`src/rtl/mode7_raster_scan.sv`:
```
// mode7_raster_scan: VGA raster timing generator for the Mode7 mapper.
// Drives screen (x, y) to the mapper and aligns its colour with sync/blank through
// a PIPE_LAT-stage pipeline onto RGB332 DAC pins. The per-frame transform parameters
// are shadowed and only reload at the start of vertical blank.
module mode7_raster_scan #(
  parameter int unsigned H_VIS    = 640,
  parameter int unsigned H_FP     = 16,
  parameter int unsigned H_SYNC   = 96,
  parameter int unsigned H_BP     = 48,
  parameter int unsigned V_VIS    = 480,
  parameter int unsigned V_FP     = 10,
  parameter int unsigned V_SYNC   = 2,
  parameter int unsigned V_BP     = 33,
  parameter int unsigned PIPE_LAT = 2
) (
  input  logic        clk,
  input  logic        rst,
  input  logic        pix_ce,
  input  logic [7:0]  color_in,
  input  logic [9:0]  angle_in,
  input  logic [23:0] scalex_in,
  input  logic [23:0] scaley_in,
  input  logic [15:0] originx_in,
  input  logic [15:0] originy_in,
  input  logic [15:0] offsetx_in,
  input  logic [15:0] offsety_in,
  output logic [15:0] x,
  output logic [15:0] y,
  output logic [9:0]  angle,
  output logic [23:0] scalex,
  output logic [23:0] scaley,
  output logic [15:0] originx,
  output logic [15:0] originy,
  output logic [15:0] offsetx,
  output logic [15:0] offsety,
  output logic        hsync,
  output logic        vsync,
  output logic [2:0]  vga_r,
  output logic [2:0]  vga_g,
  output logic [1:0]  vga_b,
  output logic        frame_start
);

  localparam int unsigned H_TOT  = H_VIS + H_FP + H_SYNC + H_BP;
  localparam int unsigned V_TOT  = V_VIS + V_FP + V_SYNC + V_BP;
  localparam int unsigned HW     = $clog2(H_TOT);
  localparam int unsigned VW     = $clog2(V_TOT);
  localparam int unsigned H_SS   = H_VIS + H_FP;
  localparam int unsigned H_SE   = H_SS + H_SYNC;
  localparam int unsigned V_SS   = V_VIS + V_FP;
  localparam int unsigned V_SE   = V_SS + V_SYNC;
  localparam int unsigned LAST   = PIPE_LAT - 1;
  localparam logic [23:0] ONE_88 = 24'h000100;

  // Colour is blanked before entering the pipeline, so no separate active bit is carried.
  typedef struct packed {
    logic [7:0] color;
    logic       hs_n;
    logic       vs_n;
  } pix_t;

  localparam pix_t PIX_IDLE = '{color: 8'd0, hs_n: 1'b1, vs_n: 1'b1};

  logic [HW-1:0] h;
  logic [VW-1:0] v;
  logic          h_last;
  logic          v_last;
  logic          shadow_load;
  pix_t          raw;
  pix_t          pipe [PIPE_LAT];

  // Raw timing decode at the current counter position
  always_comb begin
    raw       = PIX_IDLE;
    raw.color = (h < HW'(H_VIS) && v < VW'(V_VIS)) ? color_in : 8'd0;
    raw.hs_n  = !(h >= HW'(H_SS) && h < HW'(H_SE));
    raw.vs_n  = !(v >= VW'(V_SS) && v < VW'(V_SE));
  end

  assign h_last      = (h == HW'(H_TOT - 1));
  assign v_last      = (v == VW'(V_TOT - 1));
  assign shadow_load = (h == '0) && (v == VW'(V_VIS));

  // Counters, alignment pipeline, parameter shadows and frame pulse
  always_ff @(posedge clk) begin
    if (rst) begin
      h           <= '0;
      v           <= '0;
      frame_start <= 1'b0;
      for (int i = 0; i < int'(PIPE_LAT); i++) pipe[i] <= PIX_IDLE;
      angle       <= 10'd0;
      scalex      <= ONE_88;
      scaley      <= ONE_88;
      originx     <= 16'd0;
      originy     <= 16'd0;
      offsetx     <= 16'd0;
      offsety     <= 16'd0;
    end else begin
      frame_start <= 1'b0;
      if (pix_ce) begin
        frame_start <= h_last && v_last;
        pipe[0]     <= raw;
        for (int i = 1; i < int'(PIPE_LAT); i++) pipe[i] <= pipe[i-1];
        if (shadow_load) begin
          angle   <= angle_in;
          scalex  <= scalex_in;
          scaley  <= scaley_in;
          originx <= originx_in;
          originy <= originy_in;
          offsetx <= offsetx_in;
          offsety <= offsety_in;
        end
        if (h_last) begin
          h <= '0;
          v <= v_last ? '0 : v + 1'b1;
        end else begin
          h <= h + 1'b1;
        end
      end
    end
  end

  assign x     = 16'(h);
  assign y     = 16'(v);
  assign hsync = pipe[LAST].hs_n;
  assign vsync = pipe[LAST].vs_n;
  assign vga_r = pipe[LAST].color[7:5];
  assign vga_g = pipe[LAST].color[4:2];
  assign vga_b = pipe[LAST].color[1:0];

endmodule
```
`config.mk`:
```
export PLATFORM = ihp-sg13g2
export DESIGN_NAME = mode7_raster_scan
export DESIGN_NICKNAME = d
export VERILOG_FILES = /design/src/rtl/mode7_raster_scan.sv
export SDC_FILE = /design/constraint.sdc
export NUM_CORES = 1
export LEC_CHECK = 0
export ABC_AREA = 0
export BUFFER_PORTS_ARGS = -buffer_cell sg13g2_buf_2
export CAP_MARGIN = 0
export CORE_MARGIN = 20
export CORE_UTILIZATION = 52
export CTS_CLUSTER_DIAMETER = 40
export DETAILED_ROUTE_END_ITERATION = 8
export GPL_TIMING_DRIVEN = 1
export PLACE_DENSITY = 0.84
export SYNTH_ARGS = -nofsm -noshare
export SYNTH_HDL_FRONTEND = slang
export SYNTH_SLANG_ARGS = --single-unit
```
`constraint.sdc`:
```
create_clock -name clk -period 1.4 [get_ports clk]
set_clock_uncertainty 0.1 [all_clocks]
set_input_delay 0 -clock clk [delete_from_list [all_inputs] [get_ports clk]]
set_output_delay 0 -clock clk [all_outputs]
set_load 0.05 [all_outputs]
```
# [Word level (Yosys, flattened, before mapping)]
# Memory sizes are Yosys's and may differ from the RTL's.
# Index checks and enable logic that the tools add are counted.
[classes] add_sub_neg=2 order_cmp=6 n_eq_ne=3 muxes=10 n_bitwise=3 n_reduce_logical=11
[ops] operator="$mux 10" count=4
[ops] operator="$add 10x1->10 const B" count=2
[ops] operator="$eq 10x10->1 const B" count=2
[ops] operator="$lt 10x10->1 const B" count=2
[ops] operator="$lt 10x9->1 const B" count=2
[ops] operator="$eq 10x9->1 const B" count=1
[ops] operator="$ge 10x10->1 const B" count=1
[ops] operator="$ge 10x9->1 const B" count=1
[ops] operator="$logic_not 10->1" count=1
[ops] operator="$mux 8" count=1
[ops] operator="$logic_and 1x1->1" count=5
[ops] operator="$mux 1" count=5
[ops] operator="$reduce_and 2->1" count=2
[ops] operator="$logic_not 1->1" count=2
[ops] operator="$or 1x1->1" count=2
[ops] operator="$reduce_or 2->1" count=1
[ops] operator="$not 1->1" count=1
[word_totals] regBits=143 ramBits=20 out_inout_bits=165 n_memories=1
[memory_table] name="pipe" depth=2 word_bits=10 read_ports=2 rd_clocked_by_memory_dff=0 wr=2 line_no="70" rtl="pix_t pipe [PIPE_LAT];"

# [Logic depth before layout (Yosys ltp)]
# Gate-level depths: netlist of run 1.
[depth] depth_word=4 mapped_depth=8 depth_no_buf=4

# [Worst setup path after synthesis of run 1]
# OpenSTA, ideal clock, no wires.
[synth_timing] path_type="reg-to-reg" startpoint="register h[0]" endpoint="register v[9]" setup_time_ns=0.124 t_arrival_ns=1.201 slack_ns=-0.025 path_stages_with_launch=8 n_path_buf=3 period_less_slack_ns=1.425 cell_sequence="dfrbpq_1 -> buf_8 -> and4_1 -> buf_8 -> nand4_1 -> buf_4 -> or3_1 -> a21oi_2"
[synth_between] elab_chain_cells=2
[synth_lines] item="start, declared" line_no="64" rtl="logic [HW-1:0] h;"
[synth_lines] item="start signal, assigned" line_no="117" rtl="h <= h + 1'b1;"
[synth_lines] item="$eq 10x10->1" line_no="80" rtl="assign h_last = (h == HW'(H_TOT - 1));"
[synth_lines] item="$reduce_and 2->1 (no line)"
[synth_lines] item="end signal, assigned" line_no="115" rtl="v <= v_last ? '0 : v + 1'b1;"
[synth_lines] item="end, declared" line_no="65" rtl="logic [VW-1:0] v;"
# Every way passes these cells.
# A chain may end at the register's enable or synchronous reset.

# [Worst setup path in the final report of run 1]
[layout_timing] startpoint="register h[4]" endpoint="register v[7]"
# Same word-level chain as after synthesis.

==> flow_metrics.tcl, run 1 <==
set metrics [dict create \
    cts_buffers 49 \
    worst_pin_slew_ns 0.241 \
    totalNegativeSetupSlack_ns -1.04 \
    dr_total_vias 10600 \
    yosys_warnings 1 \
    path_delay_family "buffers and inverters" \
    avgRoutedWirePerCell_um 38.3 \
    ant_nets 0 \
    drc 0 \
    syn_avg_cell_area_um2 17.8 \
    tritoncts "built" \
    setup_ws_ns -0.0862 \
    drtPass1Iterations 6 \
    n_fill_cell 760 \
    ys_ff_latch 163 \
    hpwlAfterDp_mm 31.9 \
    mostFrequentLayoutCells "324 x buf_2, 163 x tiehi, 158 x dfrbpq_1" \
    core_area_um2 27400 \
    layout_commonest_cell "buf_2" \
    die_h_um 209 \
    drv_slew 0 \
    portBuffers 285 \
    gr-total-overflow 0 \
    cts_sinks 163 \
    synth_top_cells_by_area "dfrbpq_1 54%, nand4_1 9.6%, o21ai_1 8.6%" \
    tap_cells 0 \
    synth_top_area_share_pct 53.9 \
    rows 43 \
    violations "fanout limit, setup timing" \
    drv_fanout 1 \
    grt_max_degree 17 \
    drt-initial-drc-count 1393 \
    setup_viol 39 \
    cp_data_required_time_ns 1.54 \
    drv_cap 0 \
    area_growth_pct 57.3 \
    wl_metal3_mm 22.9 \
    die_w_um 209 \
    clockBufferDepth 3 \
    worstSetupEndpointType "flip-flop" \
    p_per_area_nw_per_um2 542 \
    cp.arrival_ns 1.62 \
    crit_path_start_kind "flip-flop" \
    routed_wl_mm 59.3 \
    rsz0062_at_grt "yes" \
    grt_pass1_wl_mm 77.7 \
    yosysSeqAreaShare_pct 53.9 \
    antenna_found_initial 0 \
    synth.cell_area_um2 14800 \
    critPathMostFrequentCell "buf_1" \
    slowest_stage "and2_1" \
    relSlewSlack_pct 90.4 \
    htree_levels 5 \
    synth.distinct_cells 31 \
    fin_crit_sh_pct 106 \
    place_inst 1350 \
    drive_gt1_share_pct 29.9 \
    wl_metal4_mm 8.87 \
    avgViaCountPerCell 6.87 \
    grt_usage_pct 15.9 \
    antenna_cells 0 \
    slowest_delay_ns 0.21 \
    clk_pin_slew_ns 0.03 \
    period_minus_slack_ns 1.49 \
    ir_drop_mv 8.38 \
    finish.utilization_pct 85.1 \
    final_cells 1549 \
    hold_path.class "in -> reg" \
    cp_num_buf_inv 3 \
    p_leak_nw 523 \
    cts-root-buf "buf_8" \
    critPathMaxFanout 8 \
    syn_inst 831 \
    clk_latency_ns 0.37 \
    cp_cell_sequence "buf_1, and2_1, nand4_1, buf_4, buf_1, o21ai_1, a21oi_1" \
    grt_pass1_vias 9600 \
    drt-metal2-wl_mm 27.4 \
    dieArea_um2 43600 \
    gp_congestion 0.640 \
    synth.largest_area_cell "dfrbpq_1" \
    max_freq_mhz 673 \
    holdWs_ns 0.0752 \
    crit_type "reg -> reg" \
    status "complete, but fails checks" \
    layout.nets 1680 \
    initial_utilization_pct 54.1 \
    num_io_pins 298 \
    hold_viol 0 \
]
==> power by group <==
| part | switching, W | internal [W] | total, W |
|---|---|---|---|
| clock network | 0.00177 | 0.00341 | 0.00518 |
| logic | 0.000556 | 0.000563 | 0.00112 |
| registers | 0.0000123 | 0.00632 | 0.00633 |
==> synth_stat cells <==
library cell	number
dfrbpq_1	163
o21ai_1	141
a21oi_1	138
nand4_1	130
buf_1	47
buf_8	33
nand2_1	26
buf_2	24
buf_4	22
inv_1	18
nor2_1	14
nand2b_1	11
and2_1	9
nand3_1	8
nor3_1	8
nand3b_1	6
xnor2_1	6
and4_1	5
xor2_1	4
a21o_1	3
or3_1	3
nor2b_1	2
nor4_1	2
a21oi_2	1
a22oi_1	1
mux2_1	1
nor3_2	1
nor4_2	1
or2_1	1
tiehi	1
tielo	1
==> registers in the layout, indices dropped and copies added, names as in the netlist, 10 cells and up <==
| signal | cells |
|---|---|
| scalex | 24 |
| scaley | 24 |
| pipe | 20 |
| offsetx | 16 |
| offsety | 16 |
| originx | 16 |
| originy | 16 |
| angle | 10 |
| h | 10 |
| v | 10 |
==> through the flow <==
stage               power, W  setup WS (ns)  area, um2
floorplan            0.00675         0.0192      16100
detailed placement   0.00706         -0.286      19000
finish                0.0126        -0.0862      23300
CTS                   0.0123       0.000391      22700
global route          0.0128         -0.136      23300
global placement     0.00705         0.0398      19000
==> cells by family after synthesis <==
| family | count (synthesis) | synth area share, % |
|---|---|---|
| flip-flops | 163 | 53.9 |
| buffers and inverters | 144 | 11.8 |
| XOR/XNOR | 10 | 0.980 |
| other | 2 | 0.0980 |
| AND/OR/NAND/NOR | 227 | 15.6 |
| multiplexers | 1 | 0.122 |
| AO/OA/AOI/OAI | 284 | 17.5 |
==> routing by layer <==
metal,track usage [%],part of all wire (%)
Metal2,41.9,46
Metal3,21.9,39
Metal4,2.52,15
Metal5,0,0.26
==> worst paths after layout <==
check / startpoint / end / slack (ns) / cells past startpoint
worst min-delay path: color_in[4] / pipe[0][6] / 0.08 / 4
worst min register to register: pipe[0][4] / pipe[0][4] / 0.18 / 2
worst max register to register: h[4] / v[7] / -0.09 / 7
worst max-delay path: h[4] / v[7] / -0.09 / 7
==> repair_timing <==
item | CTS | global route
setup buffers | 1 | 14
endpoints found under the hold margin | 145 | 0
hold buffers | 132 | 0
gates resized for setup | 8 | 77
setup endpoints to repair | 16 | 116
pin swaps | 3 | 111
==> tightest hold or removal path: stages <==
cell           delay, ns
dlygate4sd3_1       0.36
buf_2               0.07
inv_1               0.03
o21ai_1             0.05
==> final cells by class <==
type	instances	area [um2]	area share, %
clock buffers	50	1510	6.49
clock inverters	3	16.3	0.0701
inverters	18	98.0	0.420
multi-input cells	522	5170	22.2
flip-flops and latches	163	7990	34.3
tie cells	175	1270	5.45
repair buffers	618	7240	31.1
Note: power is estimated with default switching activity, not from simulation.
==> run 2: changes to the inputs <==
--- a/config.mk
+++ b/config.mk
@@ -12,7 +12,7 @@
 export CORE_UTILIZATION = 52
 export CTS_CLUSTER_DIAMETER = 40
 export DETAILED_ROUTE_END_ITERATION = 8
-export GPL_TIMING_DRIVEN = 1
+export GPL_TIMING_DRIVEN = 0
 export PLACE_DENSITY = 0.84
 export SYNTH_ARGS = -nofsm -noshare
 export SYNTH_HDL_FRONTEND = slang
==> constraint.sdc (replaced) <==
create_clock -name clk -period 1.6 [get_ports clk]
set_clock_uncertainty 0.1 [all_clocks]
set_input_delay 0 -clock clk [delete_from_list [all_inputs] [get_ports clk]]
set_output_delay 0 -clock clk [all_outputs]
set_load 0.05 [all_outputs]
==> flow_metrics.tcl, run 2 (synthesis gave the netlist of run 1 again) <==
set metrics [dict create \
    status "complete, but fails checks" \
    violations "fanout limit, setup timing" \
    portBuffers 284 \
    drtPass1Iterations 4 \
    tap_cells 0 \
    wl_metal3_mm 21.6 \
    final_cells 1575 \
    grt_usage_pct 15.2 \
    grt_pass1_vias 9440 \
    drv_cap 0 \
    fin_crit_sh_pct 104 \
    drv_slew 0 \
    crit_type "reg -> reg" \
    holdWs_ns 0.0811 \
    rsz0062_at_grt "yes" \
    power.total_w 0.0109 \
    p_leak_nw 498 \
    final_cell_area_um2 23500 \
    grt_max_degree 17 \
    cp_data_required_time_ns 1.74 \
    initial_utilization_pct 54.1 \
    grt_pass1_wl_mm 74.6 \
    hold_viol 0 \
    period_minus_slack_ns 1.67 \
    antenna_found_initial 0 \
    clk_pin_slew_ns 0.03 \
    drv_fanout 1 \
    htree_levels 5 \
    worstSetupEndpointType "flip-flop" \
    drive_gt1_share_pct 30.3 \
    worst_pin_slew_ns 0.295 \
    ant_nets 0 \
    area_growth_pct 58.9 \
    dieArea_um2 43600 \
    cts-root-buf "buf_8" \
    antenna_cells 0 \
    mostFrequentLayoutCells "335 x buf_2, 163 x tiehi, 157 x dfrbpq_1" \
    gp_congestion 0.633 \
    wl_metal4_mm 5.62 \
    max_freq_mhz 598 \
    cts_buffers 49 \
    placed_area_um2 19300 \
    cp.arrival_ns 1.81 \
    slowest_delay_ns 0.20 \
    slowest_stage "dfrbpq_2" \
    drt-metal2-wl_mm 26.7 \
    ir_drop_mv 6.60 \
    setup_ws_ns -0.0715 \
    drt-initial-drc-count 801 \
    crit_path_start_kind "flip-flop" \
    layout.nets 1707 \
    num_io_pins 298 \
    die_w_um 209 \
    cp_cell_sequence "buf_8, and4_1, nand4_1, buf_4, buf_8, buf_8, buf_8, buf_4, o21ai_1, a21oi_2" \
    p_per_area_nw_per_um2 462 \
    core_area_um2 27400 \
    clockBufferDepth 3 \
    layout_commonest_cell "buf_2" \
    rows 43 \
    avgViaCountPerCell 6.46 \
    gr-total-overflow 0 \
    dr_total_vias 10200 \
    drc 0 \
    die_h_um 209 \
    reg_top3 "scalex: 24 flops, scaley: 24 flops, pipe: 20 flops" \
    cts_sinks 163 \
    tritoncts "built" \
    routed_wl_mm 54.1 \
    hold_path.class "in -> reg" \
    setup_viol 14 \
    place_inst 1376 \
    relSlewSlack_pct 88.2 \
    critPathMaxFanout 8 \
    hpwlAfterDp_mm 33.4 \
    critPathMostFrequentCell "buf_8" \
    clk_latency_ns 0.37 \
    avgRoutedWirePerCell_um 34.4 \
]
-- run 2: cell types whose count changed in the layout (fill, tap and decap cells not counted), sizes merged --
cell	delta
dlygate4sd3	+1
buf	+25
-- run 2: final timing paths --
| path | startpoint | endpoint | slack, ns | depth (start not counted) |
|---|---|---|---|---|
| setup / recovery | v[5] | scalex[15] | -0.07 | 10 |
| hold / removal | color_in[4] | pipe[0][6] | 0.08 | 4 |
| setup reg to reg | v[5] | scalex[15] | -0.07 | 10 |
| hold reg to reg | pipe[0][2] | pipe[0][2] | 0.19 | 2 |
-- run 2: layout make-up --
cell class              count  area (um2)
clock inverters             3        16.3
repair buffers            521        5860
tie cells                 175        1270
multi-input cells         522        5100
plain buffers             124        1700
clock buffers              49        1500
flip-flops and latches    163        8000
fillers                   816        3840
inverters                  18        98.0
-- run 2: per-layer routing --
layer | up-vias | track usage [%] | share of wire (%)
Metal2 | 4905 | 39.8 | 49
Metal4 | 24 | 1.93 | 10
Metal5 | - | 0 | 0.22
Metal3 | 791 | 21.4 | 40
Metal1 | 4457 | - | -
-- run 2: worst max-delay path: cells and delay by family, from the launching register on --
family / cells / cell delay, ns
and+or+nand+nor: 2 / 0.37
AOI/OAI and AO/OA: 2 / 0.31
DFF: 1 / 0.20
buffers and inverters: 6 / 0.55
-- run 2: report_power, final --
group | internal (W) | total (W) | switching [W]
Sequential | 0.00553 | 0.00554 | 0.0000123
Clock | 0.00297 | 0.00443 | 0.00146
Combinational | 0.000447 | 0.000909 | 0.000462
-- run 2: through the flow --
| step | TNS, ns | util (%) | setup slack (ns) |
|---|---|---|---|
| final | -0.311 | 86.0 | -0.0715 |
| after detailed placement | -32.44 | 70.4 | -0.488 |
| after floorplan | 0 | - | 0.175 |
| after CTS | 0 | 84.5 | 0.0123 |
| after global placement | 0 | 68.1 | 0.183 |
| after global routing | -2.64 | 86.0 | -0.165 |
-- run 2: repair_timing --
action / in CTS / in global routing
hold buffers: 133 / 0
resized for setup: 48 / 52
endpoints found under the setup margin: 86 / 95
endpoints found under the hold margin: 146 / 0
setup buffers: 2 / 14
pin swaps: 8 / 33
